`config.mk`:
```
export PLATFORM = ihp-sg13g2
export DESIGN_NAME = redmule_z_buffer
export DESIGN_NICKNAME = d
export VERILOG_FILES = /design/src/rtl/redmule_pkg.sv /design/src/rtl/redmule_z_fifo.sv /design/src/rtl/redmule_z_buffer.sv
export SDC_FILE = /design/constraint.sdc
export NUM_CORES = 1
export LEC_CHECK = 0
export BUFFER_PORTS_ARGS = -buffer_cell sg13g2_buf_2
export CAP_MARGIN = 10
export CORE_MARGIN = 18
export CORE_UTILIZATION = 50
export DETAILED_ROUTE_END_ITERATION = 8
export GPL_ROUTABILITY_DRIVEN = 1
export GPL_TIMING_DRIVEN = 0
export PLACE_DENSITY = 0.72
export REMOVE_ABC_BUFFERS = 1
export SYNTH_ARGS = -nofsm -noshare
export SYNTH_HDL_FRONTEND = slang
export SYNTH_SLANG_ARGS = --single-unit
export TNS_END_PERCENT = 50
```
`constraint.sdc`:
```
create_clock -name clk_i -period 4.2 [get_ports clk_i]
set_clock_uncertainty 0.15 [all_clocks]
set_input_delay 0.21 -clock clk_i [delete_from_list [all_inputs] [get_ports clk_i]]
set_output_delay 0.21 -clock clk_i [all_outputs]
set_load 0.02 [all_outputs]
```
`src/rtl/redmule_pkg.sv`:
```
// Shared constants, types and the strobe helper for the RedMulE Z output buffer.
package redmule_pkg;

    localparam int unsigned Z_ELEM_W    = 16;
    localparam int unsigned Z_N_ELEM    = 16;
    localparam int unsigned Z_DW        = 288;
    localparam int unsigned Z_BUF_DEPTH = 4;
    localparam int unsigned Z_TCNT_W    = 16;
    localparam int unsigned Z_COLS_W    = $clog2(Z_N_ELEM) + 1;

    typedef enum logic [1:0] {IDLE, RUN, DRAIN, DONE} z_buf_state_e;

    typedef struct packed {
        logic [Z_TCNT_W-1:0] n_tiles;
        logic [Z_COLS_W-1:0] cols_valid;
    } z_buf_cfg_t;

    // One strobe group per valid element; padding bytes above the row stay 0.
    function automatic logic [Z_DW/8-1:0] z_strb_from_cols(input logic [Z_COLS_W-1:0] cols);
        logic [Z_DW/8-1:0] strb;
        strb = '0;
        for (int unsigned k = 0; k < Z_N_ELEM; k++) begin
            if (k < 32'(cols)) begin
                strb[k*(Z_ELEM_W/8) +: Z_ELEM_W/8] = '1;
            end
        end
        return strb;
    endfunction

endpackage

```
`src/rtl/redmule_z_fifo.sv`:
```
// Small power-of-two FIFO with occupancy count; async reset, synchronous clear.
module redmule_z_fifo #(
    parameter int unsigned WIDTH = 8,
    parameter int unsigned DEPTH = 4
) (
    input  logic                    clk_i,
    input  logic                    rst_i,
    input  logic                    clear_i,
    input  logic                    push_i,
    input  logic [WIDTH-1:0]        wdata_i,
    input  logic                    pop_i,
    output logic [WIDTH-1:0]        rdata_o,
    output logic [$clog2(DEPTH):0]  count_o,
    output logic                    full_o,
    output logic                    empty_o
);

    localparam int unsigned PTR_W = $clog2(DEPTH);

    logic [WIDTH-1:0] mem_q [DEPTH];
    logic [PTR_W-1:0] wr_ptr_q, rd_ptr_q;
    logic [PTR_W:0]   count_q;
    logic             do_push, do_pop;

    assign full_o  = (count_q == (PTR_W+1)'(DEPTH));
    assign empty_o = (count_q == '0);
    assign count_o = count_q;
    assign do_push = push_i && !full_o;
    assign do_pop  = pop_i && !empty_o;
    // Gate the head so the output reads as zero while nothing is buffered.
    assign rdata_o = empty_o ? '0 : mem_q[rd_ptr_q];

    always_ff @(posedge clk_i or posedge rst_i) begin
        if (rst_i) begin
            wr_ptr_q <= '0;
            rd_ptr_q <= '0;
            count_q  <= '0;
        end else if (clear_i) begin
            wr_ptr_q <= '0;
            rd_ptr_q <= '0;
            count_q  <= '0;
        end else begin
            if (do_push) wr_ptr_q <= wr_ptr_q + 1'b1;
            if (do_pop)  rd_ptr_q <= rd_ptr_q + 1'b1;
            if (do_push && !do_pop) begin
                count_q <= count_q + 1'b1;
            end else if (!do_push && do_pop) begin
                count_q <= count_q - 1'b1;
            end
        end
    end

    always_ff @(posedge clk_i) begin
        if (do_push) mem_q[wr_ptr_q] <= wdata_i;
    end

endmodule

```
`src/rtl/redmule_z_buffer.sv`:
```
// Z output buffer: masks partial-tile columns, queues rows towards the stream
// sink and reports job completion once the final row has been handed off.
module redmule_z_buffer
    import redmule_pkg::*;
#(
    parameter int unsigned ELEM_W = Z_ELEM_W,
    parameter int unsigned N_ELEM = Z_N_ELEM,
    parameter int unsigned DW     = Z_DW,
    parameter int unsigned DEPTH  = Z_BUF_DEPTH,
    parameter int unsigned TCNT_W = Z_TCNT_W
) (
    input  logic                       clk_i,
    input  logic                       rst_i,
    input  logic                       clear_i,
    input  logic                       start_i,
    input  logic [TCNT_W-1:0]          n_tiles_i,
    input  logic [$clog2(N_ELEM):0]    cols_valid_i,
    input  logic                       eng_valid_i,
    output logic                       eng_ready_o,
    input  logic [N_ELEM*ELEM_W-1:0]   eng_data_i,
    input  logic                       eng_last_i,
    output logic                       z_valid_o,
    input  logic                       z_ready_i,
    output logic [DW-1:0]              z_data_o,
    output logic [DW/8-1:0]            z_strb_o,
    output logic                       busy_o,
    output logic                       done_o,
    output logic [TCNT_W-1:0]          tiles_done_o
);

    localparam int unsigned COLS_W  = $clog2(N_ELEM) + 1;
    localparam int unsigned ENTRY_W = DW + DW/8 + 1;

    z_buf_state_e          state_q, state_d;
    z_buf_cfg_t            cfg_q, cfg_d;
    logic [TCNT_W-1:0]     tiles_in_q, tiles_in_d;
    logic [TCNT_W-1:0]     tiles_done_q, tiles_done_d;
    logic [COLS_W-1:0]     cols_norm;
    logic                  push, pop, pop_last;
    logic                  fifo_full, fifo_empty;
    logic [$clog2(DEPTH):0] fifo_count;
    logic [DW-1:0]         row_masked;
    logic [DW/8-1:0]       row_strb;
    logic [ENTRY_W-1:0]    wr_entry, rd_entry;

    assign cols_norm = (cols_valid_i == '0 || cols_valid_i > COLS_W'(N_ELEM)) ?
                       COLS_W'(N_ELEM) : cols_valid_i;

    assign eng_ready_o = (state_q == RUN) && !fifo_full;
    assign push        = eng_valid_i && eng_ready_o;
    assign z_valid_o   = !fifo_empty;
    assign pop         = z_valid_o && z_ready_i;

    always_comb begin
        row_masked = '0;
        for (int unsigned k = 0; k < N_ELEM; k++) begin
            if (k < 32'(cfg_q.cols_valid)) begin
                row_masked[k*ELEM_W +: ELEM_W] = eng_data_i[k*ELEM_W +: ELEM_W];
            end
        end
    end

    assign row_strb = z_strb_from_cols(cfg_q.cols_valid);
    assign wr_entry = {eng_last_i, row_strb, row_masked};

    redmule_z_fifo #(
        .WIDTH (ENTRY_W),
        .DEPTH (DEPTH)
    ) u_fifo (
        .clk_i   (clk_i),
        .rst_i   (rst_i),
        .clear_i (clear_i),
        .push_i  (push),
        .wdata_i (wr_entry),
        .pop_i   (pop),
        .rdata_o (rd_entry),
        .count_o (fifo_count),
        .full_o  (fifo_full),
        .empty_o (fifo_empty)
    );

    assign z_data_o = rd_entry[DW-1:0];
    assign z_strb_o = rd_entry[DW +: DW/8];
    assign pop_last = rd_entry[ENTRY_W-1];

    always_comb begin
        state_d      = state_q;
        cfg_d        = cfg_q;
        tiles_in_d   = tiles_in_q;
        tiles_done_d = tiles_done_q;
        if (push && eng_last_i) tiles_in_d = tiles_in_q + 1'b1;
        if (pop && pop_last)    tiles_done_d = tiles_done_q + 1'b1;
        unique case (state_q)
            IDLE: begin
                if (start_i && n_tiles_i != '0) begin
                    state_d          = RUN;
                    cfg_d.n_tiles    = n_tiles_i;
                    cfg_d.cols_valid = cols_norm;
                    tiles_in_d       = '0;
                    tiles_done_d     = '0;
                end
            end
            RUN: begin
                if (push && eng_last_i && tiles_in_d == cfg_q.n_tiles) state_d = DRAIN;
            end
            DRAIN: begin
                if (fifo_count == '0) state_d = DONE;
            end
            DONE:    state_d = IDLE;
            default: state_d = IDLE;
        endcase
    end

    always_ff @(posedge clk_i or posedge rst_i) begin
        if (rst_i) begin
            state_q      <= IDLE;
            cfg_q        <= '0;
            tiles_in_q   <= '0;
            tiles_done_q <= '0;
        end else if (clear_i) begin
            state_q      <= IDLE;
            cfg_q        <= '0;
            tiles_in_q   <= '0;
            tiles_done_q <= '0;
        end else begin
            state_q      <= state_d;
            cfg_q        <= cfg_d;
            tiles_in_q   <= tiles_in_d;
            tiles_done_q <= tiles_done_d;
        end
    end

    assign busy_o       = (state_q != IDLE);
    assign done_o       = (state_q == DONE);
    assign tiles_done_o = tiles_done_q;

endmodule

```
==> impl_metrics.ini, run 1 <==
[floorplanning]
nWellTaps = 0
rows = 116
floorplan.io_pins = 628
die_width_um = 475
effective_utilization_at_floorplan_pct = 50.1
dieHeight_um = 475
die-area_sq_um = 226000
core-area_sq_um = 193000

[synthesis]
synthesis.area_sq_um = 96600
synth.lib_cells_used.distinct = 38
synth_largest_area_cell = sg13g2_dfrbpq_1
post_synth_main_area_contributors = sg13g2_dfrbpq_1, sg13g2_mux4_1, sg13g2_nand2_1, sg13g2_o21ai_1, sg13g2_buf_1
postSynthCellCount = 4969
post-synth-top-area-fraction_pct = 58.5
seq_area_frac_synth_pct = 58.5
postSynthRegisterBits = 1154
postSynthAreaPerCell_sq_um = 19.4
synth.yosys.warnings = 1

[finish]
fraction_of_layout_cells_with_a_size_suffix_above_1_pct = 11.0
finish.instance_area_sq_um = 125000
flow.area_growth_from_synthesis_pct = 29.2
fillers = 9045
finalNetCount = 7576
antenna_cells = 0

[routing]
dr.first_iter.drc_count = 2301
via_per_inst = 5.84
routed_len_inst_um = 30.9
drt_drc_violations_left = 0
drt_first_pass_iters = 5
wirelength_mm = 225
vias = 42700
final_antenna_net_count = 0

[worst_setup_path]
crit_top_cell = sg13g2_buf_1
sort_of_element_at_the_end_of_the_critical_path = output port
crit_fanout = 8
worst_path_largest_cell_delay_ns = 0.45
cell_depth_of_the_worst_flop_to_flop_path = 11
required_ns = 3.84
crit_chain = buf_1, buf_1, buf_1, buf_1, mux4_1, and2_1, buf_2
ff2ff_setup_slack_ns = 1.32
critical-path-top-delay-family = buffers and inverters
critPathArrivalTime_ns = 2.76
cp.buffers_inverters = 5
critPathLaunchType = flip-flop
regToRegEndpoint = u_fifo.mem_q[2][10]
timing.setup.critical_path_class = flip-flop to output port
critPathSlowestCell = sg13g2_buf_1
rr_startpoint = cfg_q[4]

[placed_design]
dp_hpwl_mm = 169
detailedPlace.worstSlack_ns = 1.21
place.gp.congestion = 0.572
area_after_detailed_placement_sq_um = 110000
portBuffers = 591

[global_route]
grtUsageTotal_pct = 12.5
first_global_vias = 44100
number_of_antenna_violations_at_the_first_check_in_global_routing = 1
grt_max_degree = 17
grt_pass1_wl_mm = 335
global_route.overflow_total = 0

[sta]
final-setup-viol-count = 0
min_period_ns = 3.12
grt_setup_unrepaired = no
drv_fanout = 1
tightest_slew_ns = 0.491
slew-limit-headroom_pct = 80.4
postLayoutSetupSlackWorst_ns = 1.08
timing_max_transition_violations_final = 0
final_hold_viol_count = 0
fmax_mhz = 321
post-route-period-util_pct = 74.2

[worst_hold_path]
start_point_of_the_worst_min_delay_path = clear_i
timing.hold.worst_path_depth = 4
worstHoldEndpoint = u_fifo.count_o[0]
worstHoldPathType = primary input to flip-flop

[power]
peakVddDrop_v = 0.00928
power_leakage_uw = 5.12
power.density_nw_per_um2 = 237

[clock_tree]
worst_skew_pair.late_latency_ns = 0.41
tritoncts.num_buffers = 194
htree_levels = 5
clock_tree.buffer_depth = 4
clkSlewWorstSetupHoldPaths_ns = 0.03
tritoncts_num_sinks = 1154
tritoncts = done
cts_root_buffer = sg13g2_buf_16
cts-resized-gates = 0

[job]
drv_cap = 0

[outcome]
failed_checks = max-fanout violations
status = complete, but fails checks
synthesized netlist by cell type:
library cell and number:
sg13g2_a21o_1 10, sg13g2_a21oi_1 37, sg13g2_a221oi_1 4, sg13g2_a22oi_1 2, sg13g2_and2_1 281, sg13g2_and3_1 3, sg13g2_and4_1 4, sg13g2_buf_1 356
sg13g2_buf_16 1, sg13g2_buf_2 121, sg13g2_buf_4 15, sg13g2_buf_8 7, sg13g2_dfrbpq_1 1154, sg13g2_dlygate4sd2_1 1, sg13g2_inv_1 16, sg13g2_mux2_1 20
sg13g2_mux4_1 273, sg13g2_nand2_1 1389, sg13g2_nand2b_1 11, sg13g2_nand3_1 14, sg13g2_nand3b_1 8, sg13g2_nand4_1 9, sg13g2_nor2_1 62, sg13g2_nor2_2 1
sg13g2_nor2b_1 6, sg13g2_nor3_1 14, sg13g2_nor3_2 1, sg13g2_nor4_1 10, sg13g2_nor4_2 2, sg13g2_o21ai_1 1079, sg13g2_or2_1 9, sg13g2_or2_2 1
sg13g2_or3_1 2, sg13g2_or3_2 1, sg13g2_tiehi 1, sg13g2_tielo 1, sg13g2_xnor2_1 22, sg13g2_xor2_1 21
through the flow:
step	total power [uW]	instances	utilization, %	TNS [ns]	hold slack (ns)
after floorplan	19000	5594	-	-6925.88	0.112
after global placement	20400	6185	55.0	-	0.121
after detailed placement	18700	6807	57.4	0	0.125
after CTS	29500	7306	64.8	0	0.00844
after global routing	30200	7306	64.8	0	0.0252
final	29500	7306	64.8	0	0.115
how the worst max path moves through the flow:
stage	start	to	slack [ns]	cells after the start
after floorplan	state_q[1]	u_fifo.mem_q[3][0]	-7.91	4
after global placement	eng_valid_i	u_fifo.mem_q[3][92]	-16.92	5
after detailed placement	cfg_q[4]	u_fifo.mem_q[1][45]	1.21	10
after CTS	u_fifo.rd_ptr_q[0]	z_data_o[99]	0.92	7
after global routing	u_fifo.rd_ptr_q[0]	z_data_o[128]	0.81	7
final	u_fifo.rd_ptr_q[0]	z_data_o[159]	1.08	7
power by group:
group	switching, uW	total (uW)	internal [uW]
clock network	3510	10800	7270
registers	239	16100	15900
logic	1320	2620	1300
total	5070	29500	24500
what timing repair did:
item / 4_1_cts / 5_1_grt
setup buffers: 0 / 0
endpoints found under the hold margin: 1063 / 0
hold buffers: 289 / 0
layout make-up:
class / count / area, sq um / area share [%]
inverter: 16 / 87.1 / 0.0698
clock buffer: 210 / 9530 / 7.64
tie: 1128 / 8190 / 6.56
timing repair buffer: 1502 / 14600 / 11.7
multi-input combinational: 3296 / 35800 / 28.7
sequential: 1154 / 56500 / 45.3
placed cells by master (no fill, tap or decap), types with 2 or more instances in the layout:
cell	synthesis	final
sg13g2_nor4_1	10	10
sg13g2_buf_16	1	210
sg13g2_or3_1	2	2
sg13g2_and3_1	3	3
sg13g2_dlygate4sd3_1	0	289
sg13g2_inv_1	16	16
sg13g2_mux4_1	273	273
sg13g2_a221oi_1	4	4
sg13g2_nand3b_1	8	8
sg13g2_nor2b_1	6	6
sg13g2_a22oi_1	2	2
sg13g2_nand4_1	9	9
sg13g2_mux2_1	20	20
sg13g2_buf_1	356	622
sg13g2_tiehi	1	1092
sg13g2_xor2_1	21	21
sg13g2_a21o_1	10	10
sg13g2_buf_2	121	591
sg13g2_o21ai_1	1079	1079
sg13g2_xnor2_1	22	22
sg13g2_or2_1	9	9
sg13g2_tielo	1	36
sg13g2_dfrbpq_1	1154	1154
sg13g2_nor3_1	14	14
sg13g2_nor2_1	62	62
sg13g2_nand2b_1	11	11
sg13g2_nand3_1	14	14
sg13g2_nor4_2	2	2
sg13g2_and4_1	4	4
sg13g2_and2_1	281	281
sg13g2_nand2_1	1389	1389
sg13g2_a21oi_1	37	37
kinds of logic after synthesis:
group / after synthesis / synth area share, %
and+or+nand+nor: 1828 / 14.6
xor gates and xnor gates: 43 / 0.646
DFF: 1154 / 58.5
other: 2 / 0.0150
buffers and inverters: 517 / 4.36
muxes: 293 / 11.1
AOI/OAI and AO/OA: 1132 / 10.7
metal layers:
metal   wire length, um  GRT usage [%]  share of wire [%]  vias up
Metal1                -              -                  -    21600
Metal2           117000           30.1                 52    20100
Metal3           101000           20.4                 45      920
Metal4             7500          0.402                3.3       15
Metal5              132              0              0.059        -
sequential cells by signal, indices dropped and copies added (netlist names):
| signal | cells |
|---|---|
| tiles_done_o | 16 |
| cfg_q | 21 |
| state_q | 2 |
| tiles_in_q | 16 |
| u_fifo.mem_q | 1092 |
| u_fifo.wr_ptr_q | 2 |
| u_fifo.count_o | 3 |
| u_fifo.rd_ptr_q | 2 |
worst min-delay path, delay by kind of cell:
family / cells / cell delay [ns]
and+or+nand+nor: 1 / 0.05
buffers and inverters: 3 / 0.37
No activity file was read; power rests on OpenSTA's default activity.
==> run 2, diff against run 1 <==
clock period = 3 ns   (was 4.2 ns; I/O delays follow)
==> impl_metrics.ini, run 2 (same netlist as run 1, synthesis figures left out) <==
[outcome]
status = complete, but fails checks
failed_checks = max-fanout violations

[floorplanning]
effective_utilization_at_floorplan_pct = 50.1
dieHeight_um = 475
nWellTaps = 0
die_width_um = 475
floorplan.io_pins = 628
die-area_sq_um = 226000
core-area_sq_um = 193000
rows = 116

[clock_tree]
worst_skew_pair.late_latency_ns = 0.41
htree_levels = 5
clock_tree.buffer_depth = 4
tritoncts.num_buffers = 194
cts_post_setup_buffers_inserted = 0
clkSlewWorstSetupHoldPaths_ns = 0.02
tritoncts_num_sinks = 1154
cts_root_buffer = sg13g2_buf_16
tritoncts = done

[placed_design]
detailedPlace.worstSlack_ns = 0.0141
place.gp.congestion = 0.572
dp_hpwl_mm = 169
dp.cells = 6807
portBuffers = 591

[worst_setup_path]
timing.setup.critical_path_class = flip-flop to flip-flop
critPathArrivalTime_ns = 2.90
critPathLaunchType = flip-flop
sort_of_element_at_the_end_of_the_critical_path = flip-flop
crit_fanout = 8
required_ns = 3.13

[sta]
tightest_slew_ns = 0.489
final-setup-viol-count = 0
slew-limit-headroom_pct = 80.5
final_hold_viol_count = 0
min_period_ns = 2.77
grt_setup_unrepaired = no
post-route-period-util_pct = 92.3
timing_max_transition_violations_final = 0
drv_fanout = 1
postLayoutSetupSlackWorst_ns = 0.232
finalSetupTns_ns = 0
fmax_mhz = 361

[routing]
vias = 42700
wirelength_mm = 226
final_antenna_net_count = 0
dr.first_iter.drc_count = 2211
drt_first_pass_iters = 5
routed_len_inst_um = 30.9
drt_drc_violations_left = 0
via_per_inst = 5.84

[global_route]
grt_pass1_wl_mm = 335
number_of_antenna_violations_at_the_first_check_in_global_routing = 0
grt_max_degree = 17
first_global_vias = 44100
global_route.overflow_total = 0
grtUsageTotal_pct = 12.5

[power]
power.combinational.fraction_pct = 8.9
clockPowerShare_pct = 36.5
power.share.sequential_pct = 54.6
cellInternalPower_uw = 34300
power_leakage_uw = 5.12
power_switching_uw = 7100
peakVddDrop_v = 0.0130
swShare_pct = 17.2
power.density_nw_per_um2 = 331

[worst_hold_path]
worstHoldPathType = flip-flop to flip-flop

[finish]
largest_register_ff_count = 1092
post_layout_nonfiller_instances = 7307
top_regs = u_fifo.mem_q x1092, cfg_q x21
register_with_the_highest_flop_count = u_fifo.mem_q
layout.cells.most_common_list = sg13g2_nand2_1, sg13g2_dfrbpq_1, sg13g2_tiehi
mostFrequentLayoutCell = sg13g2_nand2_1
finalNetCount = 7577
fraction_of_layout_cells_with_a_size_suffix_above_1_pct = 11.3
flow.area_growth_from_synthesis_pct = 29.2
antenna_cells = 0

[job]
drv_cap = 0
==> run 2: per-layer routing <==
metal / GRT usage (%) / up-vias / wire, um
Metal5: 0 / - / 58
Metal4: 0.422 / 11 / 7360
Metal3: 20.3 / 955 / 101000
Metal2: 30.1 / 20100 / 117000
Metal1: - / 21600 / -
==> run 2: final timing paths <==
| kind | startpoint | endpoint | slack (ns) | cells past startpoint |
|---|---|---|---|---|
| worst min-delay path | u_fifo.mem_q[3][227] | u_fifo.mem_q[3][227] | 0.13 | 2 |
| worst max register to register | u_fifo.count_o[2] | u_fifo.mem_q[0][7] | 0.23 | 13 |
| worst min register to register | u_fifo.mem_q[3][227] | u_fifo.mem_q[3][227] | 0.13 | 2 |
| max in group asynchronous | rst_i | cfg_q[6] | 2.15 | 5 |
| min in group asynchronous | rst_i | tiles_in_q[4] | 0.24 | 4 |
| worst max-delay path | u_fifo.count_o[2] | u_fifo.mem_q[0][7] | 0.23 | 13 |
==> run 2: critical path, cell delays in order (launching register included) <==
cell and delay, ns:
sg13g2_dfrbpq_1 0.23, sg13g2_nor2b_1 0.20, sg13g2_a21o_1 0.16, sg13g2_buf_1 0.21, sg13g2_nor2_1 0.09, sg13g2_nand2b_1 0.06, sg13g2_buf_1 0.22, sg13g2_buf_1 0.33
sg13g2_buf_1 0.23, sg13g2_buf_1 0.17, sg13g2_buf_1 0.20, sg13g2_buf_1 0.24, sg13g2_nand2_1 0.10, sg13g2_o21ai_1 0.05
==> run 2: power by group through the flow <==
stage | clock (uW) | sequential, uW | combinational, uW
after floorplan | 0 | 22900 | 3790
after global placement | 0 | 23100 | 5530
after detailed placement | 0 | 22800 | 3380
after CTS | 15100 | 22600 | 3640
after global routing | 15700 | 22700 | 3970
final | 15100 | 22600 | 3670
==> run 2: through the flow <==
step	area [sq um]	hold WS (ns)	util [%]	power, uW
global route	125000	0.0608	64.8	42300
finish	125000	0.127	64.8	41400
floorplan	101000	0.0527	-	26600
detailed placement	110000	0.125	57.4	26100
CTS	125000	0.0524	64.8	41400
global placement	106000	0.121	55.0	28600
==> run 2: layout make-up <==
type,count,area (sq um)
clock buffer,210,9530
fill,9027,67800
sequential,1154,56500
multi-input combinational,3296,35800
inverter,16,87.1
tie,1128,8190
timing repair buffer,1503,14700
==> run 2: repair_timing <==
| item | CTS | global route |
|---|---|---|
| hold buffers | 291 | 0 |
| gates cloned | 0 | 0 |
| endpoints found under the setup margin | 43 | 125 |
| hold endpoints to repair | 1066 | 0 |
| resized for setup | 8 | 10 |
==> run 3, diff against run 2 <==
PLACE_DENSITY = not set   (was 0.72)
PLACE_DENSITY_LB_ADDON = 0.12   (was not set)
clock period = 3.29 ns   (was 3 ns; I/O delays follow)
==> impl_metrics.ini, run 3 (same netlist as run 1, synthesis figures left out) <==
[routing]
vias = 42100
routed_len_inst_um = 30.6
drt_first_pass_iters = 5
wirelength_mm = 223
dr.first_iter.drc_count = 2036
via_per_inst = 5.78
drt_drc_violations_left = 0
final_antenna_net_count = 0

[global_route]
globalRoutemetal2Util_pct = 29.8
grt.busiest_layer = Metal2
first_global_vias = 43700
gr-usage-metal4_pct = 0.150
grt_max_degree = 17
grtUsageTotal_pct = 12.4
number_of_antenna_violations_at_the_first_check_in_global_routing = 2
global_route.overflow_total = 0
grt_use_metal3_pct = 20.5
grt_pass1_wl_mm = 331

[worst_setup_path]
cp-startpoint = u_fifo.count_o[0]
critPathLaunchType = flip-flop
required_ns = 3.44
crit_fanout = 8
sort_of_element_at_the_end_of_the_critical_path = flip-flop
ff2ff_setup_slack_ns = 0.24
rr_startpoint = u_fifo.count_o[0]
timing.setup.critical_path_class = flip-flop to flip-flop
regToRegEndpoint = tiles_done_o[15]
critPathArrivalTime_ns = 3.19
cell_depth_of_the_worst_flop_to_flop_path = 12

[placed_design]
dp_hpwl_mm = 170
place.gp.congestion = 0.532
detailedPlace.worstSlack_ns = 0.210
portBuffers = 591
dp.cells = 6787
area_after_detailed_placement_sq_um = 110000

[power]
power_switching_uw = 6450
clockPowerShare_pct = 36.5
cellInternalPower_uw = 31200
power_leakage_uw = 5.07
power.density_nw_per_um2 = 302
power.share.sequential_pct = 54.6
design_power_total_uw = 37700
power.combinational.fraction_pct = 8.9
peakVddDrop_v = 0.0124
swShare_pct = 17.1

[clock_tree]
clock_tree.buffer_depth = 4
clkSlewWorstSetupHoldPaths_ns = 0.02
cts_root_buffer = sg13g2_buf_16
tritoncts.num_buffers = 194
tritoncts_num_sinks = 1154
cts-resized-gates = 0
tritoncts = done
worst_skew_pair.late_latency_ns = 0.41
htree_levels = 5

[sta]
tightest_slew_ns = 0.491
final-setup-viol-count = 0
timing_max_transition_violations_final = 0
final_hold_viol_count = 0
grt_setup_unrepaired = no
slew-limit-headroom_pct = 80.4
post-route-period-util_pct = 92.7
postLayoutSetupSlackWorst_ns = 0.242
min_period_ns = 3.05
fmax_mhz = 328
drv_fanout = 1

[floorplanning]
core-area_sq_um = 193000
nWellTaps = 0
effective_utilization_at_floorplan_pct = 50.1
die-area_sq_um = 226000
die_width_um = 475
dieHeight_um = 475
rows = 116
floorplan.io_pins = 628

[worst_hold_path]
worstHoldEndpoint = u_fifo.mem_q[1][229]
start_point_of_the_worst_min_delay_path = u_fifo.mem_q[1][229]
worstHoldPathType = flip-flop to flip-flop
timing.hold.worst_path_depth = 2

[finish]
antenna_cells = 0
fraction_of_layout_cells_with_a_size_suffix_above_1_pct = 11.1
finish.instance_area_sq_um = 125000
top_regs = u_fifo.mem_q x1092, cfg_q x21
flow.area_growth_from_synthesis_pct = 29.1
largest_register_ff_count = 1092
post_layout_nonfiller_instances = 7291
mostFrequentLayoutCell = sg13g2_nand2_1
register_with_the_highest_flop_count = u_fifo.mem_q
layout.cells.most_common_list = sg13g2_nand2_1, sg13g2_dfrbpq_1, sg13g2_tiehi
finalNetCount = 7561

[outcome]
status = complete, but fails checks
failed_checks = max-fanout violations

[job]
drv_cap = 0
-- run 3: cell count changes in the layout (fill, tap and decap cells not counted) --
cell / delta
sg13g2_buf_1: -2
sg13g2_nand2b_2: -1
sg13g2_buf_2: -17
sg13g2_nand2b_1: +1
sg13g2_dlygate4sd3_1: +3
-- run 3: routing by layer --
| metal | share of wire (%) | wire (um) | vias up |
|---|---|---|---|
| Metal5 | 0.0063 | 14 | - |
| Metal4 | 2.3 | 5110 | 2 |
| Metal3 | 45 | 101000 | 669 |
| Metal2 | 52 | 117000 | 19800 |
| Metal1 | - | - | 21600 |
-- run 3: area by class of cell --
cell class,instances,area [sq um]
flip-flops and latches,1154,56500
repair buffers,1487,14500
fillers,9322,67900
multi-input cells,3296,35800
clock buffers,210,9530
inverters,16,87.1
tie cells,1128,8190
-- run 3: worst max-delay path, cell delays in order, from the launching register on --
cell and delay (ns):
sg13g2_dfrbpq_1 0.22, sg13g2_or3_1 0.18, sg13g2_buf_1 0.24, sg13g2_buf_1 0.30
sg13g2_buf_1 0.30, sg13g2_buf_1 0.26, sg13g2_and4_1 0.24, sg13g2_and3_1 0.20
sg13g2_nand4_1 0.34, sg13g2_nor3_2 0.21, sg13g2_nand3_1 0.13, sg13g2_xor2_1 0.11
sg13g2_nor2_1 0.05
-- run 3: through the flow --
| stage | util [%] | hold slack, ns | TNS (ns) |
|---|---|---|---|
| after floorplan | - | 0.0672 | -8185.91 |
| after global placement | 55.0 | 0.121 | - |
| after detailed placement | 57.3 | 0.125 | 0 |
| after CTS | 64.7 | 0.0360 | 0 |
| after global routing | 64.7 | 0.0684 | 0 |
| final | 64.7 | 0.129 | 0 |
-- run 3: power by group through the flow --
stage	Sequential [uW]	Combinational, uW	Clock, uW
finish	20600	3340	13800
global route	20600	3620	14300
CTS	20600	3330	13800
detailed placement	20700	3090	0
global placement	21000	5120	0
floorplan	20800	3450	0
-- run 3: worst max-delay path by stage --
stage | end | cells past startpoint | slack, ns
after detailed placement | u_fifo.mem_q[1][109] | 10 | 0.21
after floorplan | u_fifo.mem_q[3][0] | 4 | -8.82
after global routing | tiles_done_o[15] | 12 | 0.04
final | tiles_done_o[15] | 12 | 0.24
after CTS | z_data_o[154] | 7 | 0.16
after global placement | u_fifo.mem_q[3][88] | 4 | -17.75
-- run 3: repair_timing --
action / CTS / global route
endpoints found under the setup margin: 0 / 0
setup buffers: 0 / 0
hold endpoints to repair: 1066 / 0
hold buffers: 294 / 0
